<file path="src/rtl/sprite_mover.sv">
// Sprite mover: optionally erases a sprite, steps it one move left/right, and redraws it.
// Pixels stream from a synchronous sprite ROM into a VGA-style plot port.
module sprite_mover #(
    parameter int          SPR_W         = 28,
    parameter int          SPR_H         = 20,
    parameter int          ADDR_W        = 10,
    parameter int          X_INIT        = 146,
    parameter int          X_MIN         = 0,
    parameter int          X_MAX         = 292,
    parameter int          STEP          = 1,
    parameter logic [2:0]  ERASE_COLOUR  = 3'b000,
    parameter bit          TRANSP_EN     = 1'b0,
    parameter logic [2:0]  TRANSP_COLOUR = 3'b111
) (
    input  logic              clk,
    input  logic              resetn,
    input  logic              start,
    input  logic              move_req,
    input  logic              move_dir,
    input  logic [7:0]        y_pos,
    output logic [ADDR_W-1:0] rom_addr,
    input  logic [2:0]        rom_q,
    output logic [8:0]        x_out,
    output logic [7:0]        y_out,
    output logic [2:0]        colour,
    output logic              plot,
    output logic [8:0]        x_cur,
    output logic              busy,
    output logic              done
);

    localparam int NPIX = SPR_W * SPR_H;
    localparam int CW   = (SPR_W > 1) ? $clog2(SPR_W) : 1;
    localparam int RW   = (SPR_H > 1) ? $clog2(SPR_H) : 1;

    typedef enum logic [2:0] {StIdle, StErase, StMove, StDraw, StDone} state_e;

    state_e            state_q, state_d;
    logic [ADDR_W-1:0] k_q, k_d;
    logic [CW-1:0]     col_q, col_d;
    logic [RW-1:0]     row_q, row_d;
    logic              drain_q, drain_d;
    logic [8:0]        x_q, x_d;
    logic [8:0]        tgt_q, tgt_d;
    logic [7:0]        y_q, y_d;
    // Pipeline stage aligned with rom_q: holds coordinates of the pixel being plotted.
    logic              pv_q, pv_d;
    logic              perase_q, perase_d;
    logic [8:0]        px_q, px_d;
    logic [7:0]        py_q, py_d;
    int                tgt_int;

    always_comb begin
        state_d  = state_q;
        k_d      = k_q;
        col_d    = col_q;
        row_d    = row_q;
        drain_d  = drain_q;
        x_d      = x_q;
        tgt_d    = tgt_q;
        y_d      = y_q;
        pv_d     = 1'b0;
        perase_d = perase_q;
        px_d     = px_q;
        py_d     = py_q;
        rom_addr = '0;

        tgt_int = move_dir ? (int'(x_q) + STEP) : (int'(x_q) - STEP);
        if (tgt_int < X_MIN) tgt_int = X_MIN;
        if (tgt_int > X_MAX) tgt_int = X_MAX;

        case (state_q)
            StIdle: begin
                if (start) begin
                    y_d   = y_pos;
                    tgt_d = 9'(tgt_int);
                    if (move_req && (9'(tgt_int) != x_q)) state_d = StErase;
                    else                                   state_d = StDraw;
                end
            end
            StErase, StDraw: begin
                if (drain_q) begin
                    drain_d = 1'b0;
                    state_d = (state_q == StErase) ? StMove : StDone;
                end else begin
                    rom_addr = k_q;
                    pv_d     = 1'b1;
                    perase_d = (state_q == StErase);
                    px_d     = x_q + 9'(col_q);
                    py_d     = y_q + 8'(row_q);
                    if (k_q == ADDR_W'(NPIX - 1)) begin
                        k_d     = '0;
                        col_d   = '0;
                        row_d   = '0;
                        drain_d = 1'b1;
                    end else begin
                        k_d = k_q + ADDR_W'(1);
                        if (col_q == CW'(SPR_W - 1)) begin
                            col_d = '0;
                            row_d = row_q + RW'(1);
                        end else begin
                            col_d = col_q + CW'(1);
                        end
                    end
                end
            end
            StMove: begin
                x_d     = tgt_q;
                state_d = StDraw;
            end
            StDone:  state_d = StIdle;
            default: state_d = StIdle;
        endcase
    end

    always_ff @(posedge clk or negedge resetn) begin
        if (!resetn) begin
            state_q  <= StIdle;
            k_q      <= '0;
            col_q    <= '0;
            row_q    <= '0;
            drain_q  <= 1'b0;
            x_q      <= 9'(X_INIT);
            tgt_q    <= '0;
            y_q      <= '0;
            pv_q     <= 1'b0;
            perase_q <= 1'b0;
            px_q     <= '0;
            py_q     <= '0;
        end else begin
            state_q  <= state_d;
            k_q      <= k_d;
            col_q    <= col_d;
            row_q    <= row_d;
            drain_q  <= drain_d;
            x_q      <= x_d;
            tgt_q    <= tgt_d;
            y_q      <= y_d;
            pv_q     <= pv_d;
            perase_q <= perase_d;
            px_q     <= px_d;
            py_q     <= py_d;
        end
    end

    // Colour and plot are combinational on rom_q so they line up with the ROM's one-cycle latency.
    assign colour = pv_q ? (perase_q ? ERASE_COLOUR : rom_q) : 3'b000;
    assign plot   = pv_q && !(TRANSP_EN && !perase_q && (rom_q == TRANSP_COLOUR));
    assign x_out  = px_q;
    assign y_out  = py_q;
    assign x_cur  = x_q;
    assign busy   = (state_q != StIdle);
    assign done   = (state_q == StDone);

endmodule
</file>
<file path="config.mk">
export PLATFORM = asap7
export DESIGN_NAME = sprite_mover
export DESIGN_NICKNAME = d
export VERILOG_FILES = /design/src/rtl/sprite_mover.sv
export SDC_FILE = /design/constraint.sdc
export NUM_CORES = 1
export LEC_CHECK = 0
export BUFFER_PORTS_ARGS = -buffer_cell BUFx2_ASAP7_75t_R
export CORE_MARGIN = 1.2
export CORE_UTILIZATION = 30
export CORNER = TC
export CTS_CLUSTER_SIZE = 24
export DETAILED_ROUTE_END_ITERATION = 10
export PLACE_DENSITY = 0.59
export SYNTH_ARGS = -nofsm -noshare
export SYNTH_HDL_FRONTEND = slang
export SYNTH_SLANG_ARGS = --single-unit
</file>
<file path="constraint.sdc">
# times in ps, capacitances in fF
create_clock -name clk -period 500 [get_ports clk]
set_clock_uncertainty 10 [all_clocks]
set_input_delay 25 -clock clk [delete_from_list [all_inputs] [get_ports clk]]
set_output_delay 25 -clock clk [all_outputs]
set_load 3 [all_outputs]
</file>
# After elaboration in Yosys (flattened, before gate mapping)
# Index checks and enable logic that the tools add are counted.
word_totals:
  ff_bits: 69
  input_bits: 16
  out_inout_bits: 42
  elab_cells: 61
op_classes:
  addsub: 7
  n_lt_le_gt_ge: 2
  n_eq_ne: 9
  n_mux: 21
  bitwise: 1
  reduce_logical: 9
ops:
  columns: ["cell", "count"]
  rows:
  - ["$mux 32", 2]
  - ["$gt 32x10->1 const B", 1]
  - ["$lt 32x1->1 const B", 1]
  - ["$mux 10", 3]
  - ["$mux 5", 4]
  - ["$mux 3", 5]
  - ["$add 10x1->10 const B", 1]
  - ["$add 5x1->5 const B", 2]
  - ["$add 9x1->10 const B", 1]
  - ["$eq 10x10->1 const B", 1]
  - ["$sub 9x1->10 const B", 1]
  - ["$add 9x5->9", 1]
  - ["$mux 9", 1]
  - ["$ne 9x9->1", 1]
  - ["$pmux 3 s3", 1]
  - ["$add 8x5->8", 1]
  - ["$eq 3x2->1 const B", 2]
  - ["$reduce_and 2->1", 3]
  - ["$eq 5x5->1 const B", 1]
  - ["$mux 1", 4]
  - ["$ne 2x2->1 const B", 2]
  - ["$eq 3x1->1 const B", 1]
  - ["$eq 3x3->1 const B", 1]
  - ["$logic_not 3->1", 1]
  - ["other kinds (7)", 7]

# Depth between registers and ports, before layout
depth:
  depth_word: 11
  depth_mapped: 14
  ltp_nobuf: 13

# Worst setup path after synthesis
# No wires, ideal clock.
synth_path:
  path_kind: "reg2reg"
  startpoint: "register x_q[0], in the netlist x_cur[0]"
  endpoint: "register px_q[8], in the netlist x_out[8]"
  setup_time_ps: 8.6
  arrival_time_ps: 398.3
  required_ps: 481.4
  path_slack_ps: 83.1
  path_stages_with_launch: 15
  path_buffers: 1
  period_less_slack_ps: 416.9
  cell_sequence: "DFFASRHQNx1 BUFx6f NOR2x1 FAx1 INVx1 FAx1 INVx1 FAx1 INVx1 FAx1 OR3x1 OR2x2 XNOR2x2 AND2x2 AO21x1"
synth_between:
  elab_chain_cells: 1
synth_lines:
  columns: ["item", "line", "source"]
  rows:
  - ["start: declaration", "43", "logic [8:0] x_q, x_d;"]
  - ["start signal: assignment", "123", "x_q <= 9'(X_INIT);"]
  - ["$add 9x5->9", "89", "px_d = x_q + 9'(col_q);"]
  - ["end signal: assignment", "141", "px_q <= px_d;"]
  - ["end: declaration", "49", "logic [8:0] px_q, px_d;"]
# Every way passes these cells.
# A chain may end at the register's enable or synchronous reset.

# Final worst setup path
# Ends and elaborated chain as after synthesis.

==> flow_results.org <==
** Global routing
- The via count of the first global-routing pass is 4,083.
- For this run, the total global-route usage over all layers was measured as 0.05678.
- The layer flagged by global routing as most heavily used is M2.
- Global routing finished with a remaining overflow of 0.
- In the global route stage, M2 resource usage came out at 0.1360.
- For this run, global-route usage on M3 was measured as 0.1083.
- First-pass GRT wire length :: about 2100 µm
- Pin count of the biggest net entering global routing :: 31
- In the global route stage, M4 resource usage came out at 0.01588.

** Setup path
- Source of the critical timing path :: x_cur[0]
- Cell mode on critical path :: FAx1_ASAP7_75t_R
- Walking the worst path, the cells encountered are NOR2x1 > FAx1 > INVx1 > FAx1 > INVx1 > FAx1 > INVx1 > FAx1 > OR3x1 > OR2x2 > XNOR2x2 > AND2x2 > AO21x1.
- Category of the critical setup timing path :: flop to flop
- The worst setup path is captured at a flop.
- STA puts the critical path data required time at ~550 ps.
- In this design, the largest share of critical-path delay is due to adder cells.
- The worst setup path is launched from a flop.
- The largest individual stage delay along the critical path comes from the cell DFFASRHQNx1_ASAP7_75t_R.
- The worst register-to-register path begins at x_cur[0].
- Critical Path AT :: about 500 ps
- The critical path contains buffers and inverters numbering 3 combined.
- Of all nets on the critical path, the largest fanout is 8.
- For this run, the slowest stage of the critical path takes between 90 and 100 ps.

** Floorplan
- The initialized floorplan defines 52 standard-cell rows.
- In this run the horizontal extent of the chip is roughly 17 µm.
- Core ar. :: 201.7 µm²
- Starting Density :: 0.3098
- 58 I/O pins were placed.
- The die covers 283.2 µm².
- Measured along the y axis, the die boundary spans around 17 µm.

** Logic synthesis
- After synthesis, the cell types taking the most area are DFFASRHQNx1_ASAP7_75t_R 42%, OA21x2_ASAP7_75t_R 6.5%, NAND2x1_ASAP7_75t_R 4.5%, INVx1_ASAP7_75t_R 3.9%, AND3x1_ASAP7_75t_R 3.5%.
- Number of distinct library cells after synthesis :: 46
- Yosys synthesis warning count :: 1
- The synthesized netlist occupies a cell area of between 60 and 70 µm².
- Of all cell types, the one taking the most synthesized area is DFFASRHQNx1_ASAP7_75t_R.
- Of the synthesized area, sequential elements account for 0.4187.
- Average cell area after synthesis :: roughly 0.14 µm²
- Top cell type's share of synthesized area :: 0.4187
- Main flop type after synthesis :: DFFASRHQNx1_ASAP7_75t_R
- Post-synthesis instance total :: 440
- Counting flops with an async set or reset pin after synthesis yields a share of 1.000.
- The synthesized design contains slightly below 70 register bits.

** Clock tree
- Reg clk slew, reported paths :: around 22 ps
- CTS saw slightly below 70 sinks.
- CTS H-Tree Depth :: 3
- Longest Clk Path Bufs :: 2
- The root buffer cell chosen for the clock tree is BUFx4_ASAP7_75t_R.
- After clock tree synthesis, the setup repair step added 0 buffers.
- For the worst-skew pair, the clock arrives at the later sink with an insertion delay of about 63 ps.
- Clock tree from TritonCTS :: built
- CTS Buf Count :: 9

** Cells and area
- Of the cells placed in the final design, the portion with a size suffix greater than 1 is 0.3854.
- Final core utilization :: 0.3683
- Final-stage net count :: ~600
- Area delta synth->final :: 18.88%
- Antenna diode instance count :: 0
- Leaving out fill and tap cells, the most frequent cell in the layout is BUFx2_ASAP7_75t_R.
- Fill cell count :: around 1,000
- Commonest non-fill, non-tap cells in the layout :: 85 x BUFx2_ASAP7_75t_R, 69 x DFFASRHQNx1_ASAP7_75t_R, 69 x TIEHIx1_ASAP7_75t_R, 55 x INVx1_ASAP7_75t_R, 40 x OA21x2_ASAP7_75t_R

** Worst hold path
- The worst hold path belongs to the class input pin to flop.
- The worst hold path begins at y_pos[7].

** Timing
- The clock period could shrink to 439.2 ps.
- Maximum clock frequency :: between 2000 and 2500 MHz
- In this run the tightest slew margin relative to its limit is 0.4774.
- Transition at the pin with the smallest max-transition slack :: around 170 ps
- Dividing the final minimum period by the clock period gives 0.8785.
- The number of pins with negative max-slew slack in the final report is 0.
- In the final timing run, aggregate negative setup slack is 0 ps.
- Count of endpoints failing setup in the final report :: 0
- Setup repair after global routing left no endpoint under its margin.
- Final hold viol count :: 0
- Hold is met by 4.543 ps.

** Flow run
- Number of max-cap violations :: 0

** Drt
- The first detailed-routing pass ran for 3 iterations.
- Final WL :: around 1300 µm
- The routed layout has between 4,000 and 5,000 vias.
- The detail route stage leaves a number of antenna-violating nets equal to 0.
- Routed WL per cell :: 1.838 µm
- In the routed design, unresolved DRC markers number 0.
- Drt initial violations :: 110
- Dividing the detail-routed via count by the number of cells gives between 6 and 7.

** Place
- Final weighted congestion of routability-driven global placement :: between 0.5 and 0.6
- Post-DP HPWL :: a little under 1000 µm
- During placement, the flow inserted port buffers numbering between 50 and 60.

** Power
- Across the VDD grid, the largest voltage drop is 2.116 mV.
- Leakage :: just over 50 nW
- Power density normalized to cell area :: around 8000 nW/µm²

** Status
- The flow ran to the end, and the final reports show no timing, DRC or antenna violations.
final cells by class:
class | instances | area [µm²] | area share
Clock buffer | 14 | 1.720 | 0.02316
Multi-Input combinational cell | 281 | 30.44 | 0.4099
Sequential cell | 69 | 26.16 | 0.3522
Tap cell | 104 | 3.033 | 0.04083
Timing Repair Buffer | 92 | 6.823 | 0.09187
Clock inverter | 2 | 0.1604 | 0.002159
Inverter | 62 | 2.916 | 0.03926
Tie cell | 69 | 3.018 | 0.04064
logic make-up after synthesis:
kind of cell    after synthesis  synth area share
xor+xnor                     21           0.05391
other cells                   1         0.0007001
compound gates               99            0.1790
flops                        69            0.4187
simple gates                153            0.2282
fa+ha+maj                     8           0.02614
buf+inv                      89           0.09335
Yosys cell counts, drive strengths merged, types with 12 or more instances:
cell / instances
AND2: 17
AND3: 26
AO21: 23
BUF: 27
DFFASRHQN: 69
INV: 62
NAND2: 32
NOR2: 19
OA21: 40
OAI21: 12
OR2: 15
OR3: 16
registers in the layout (all words and copies together) (netlist names):
name      flops
col_q         5
drain_q       1
k_q          10
perase_q      1
plot          1
row_q         5
state_q       3
tgt_q         9
x_cur         9
x_out         9
y_out         8
y_q           8
routing by layer:
| metal | wire length [µm] | vias up |
|---|---|---|
| M1 | - | 1662 |
| M5 | 32 | 0 |
| M7 | 0 | - |
| M2 | 513 | 2460 |
| M4 | 114 | 35 |
| M3 | 614 | 210 |
| M6 | 0 | 0 |
final timing paths:
| kind | cells past startpoint | to | slack (ps) |
|---|---|---|---|
| max | 13 | x_out[8] | 61 |
| max in group asynchronous | 6 | tgt_q[3] | 384 |
| min | 4 | y_q[7] | 5 |
| min in group asynchronous | 5 | x_cur[1] | 16 |
| max reg2reg | 13 | x_out[8] | 61 |
| min reg2reg | 1 | tgt_q[0] | 48 |
through the flow:
step	instance area, µm²	power [mW]	cells	worst slack, ps
global placement	70.42	0.4719	650	66.99
global route	74.27	0.6176	693	37.58
floorplan	65.45	0.4296	508	83.14
detailed placement	70.42	0.4747	650	63.57
finish	74.27	0.5941	693	60.76
CTS	74.12	0.5981	691	59.81
power by group:
group          switching, mW  leakage (nW)  total, mW  internal (mW)
combinational          0.120          37.3      0.247          0.127
sequential            0.0395          11.7      0.225          0.185
clock                 0.0579          2.34      0.122         0.0642
total                  0.217          51.4      0.594          0.377
repair_timing:
action | 4_1_cts | 5_1_grt
endpoints found under the hold margin | 33 | 3
hold buffers | 25 | 2
resized for setup | 0 | 0
tightest hold or removal path, cell delays in order:
cell                delay (ps)
BUFx2_ASAP7_75t_R           15
BUFx2_ASAP7_75t_R           17
BUFx2_ASAP7_75t_R           17
AO21x1_ASAP7_75t_R          19
No activity file was read; power rests on OpenSTA's default activity.
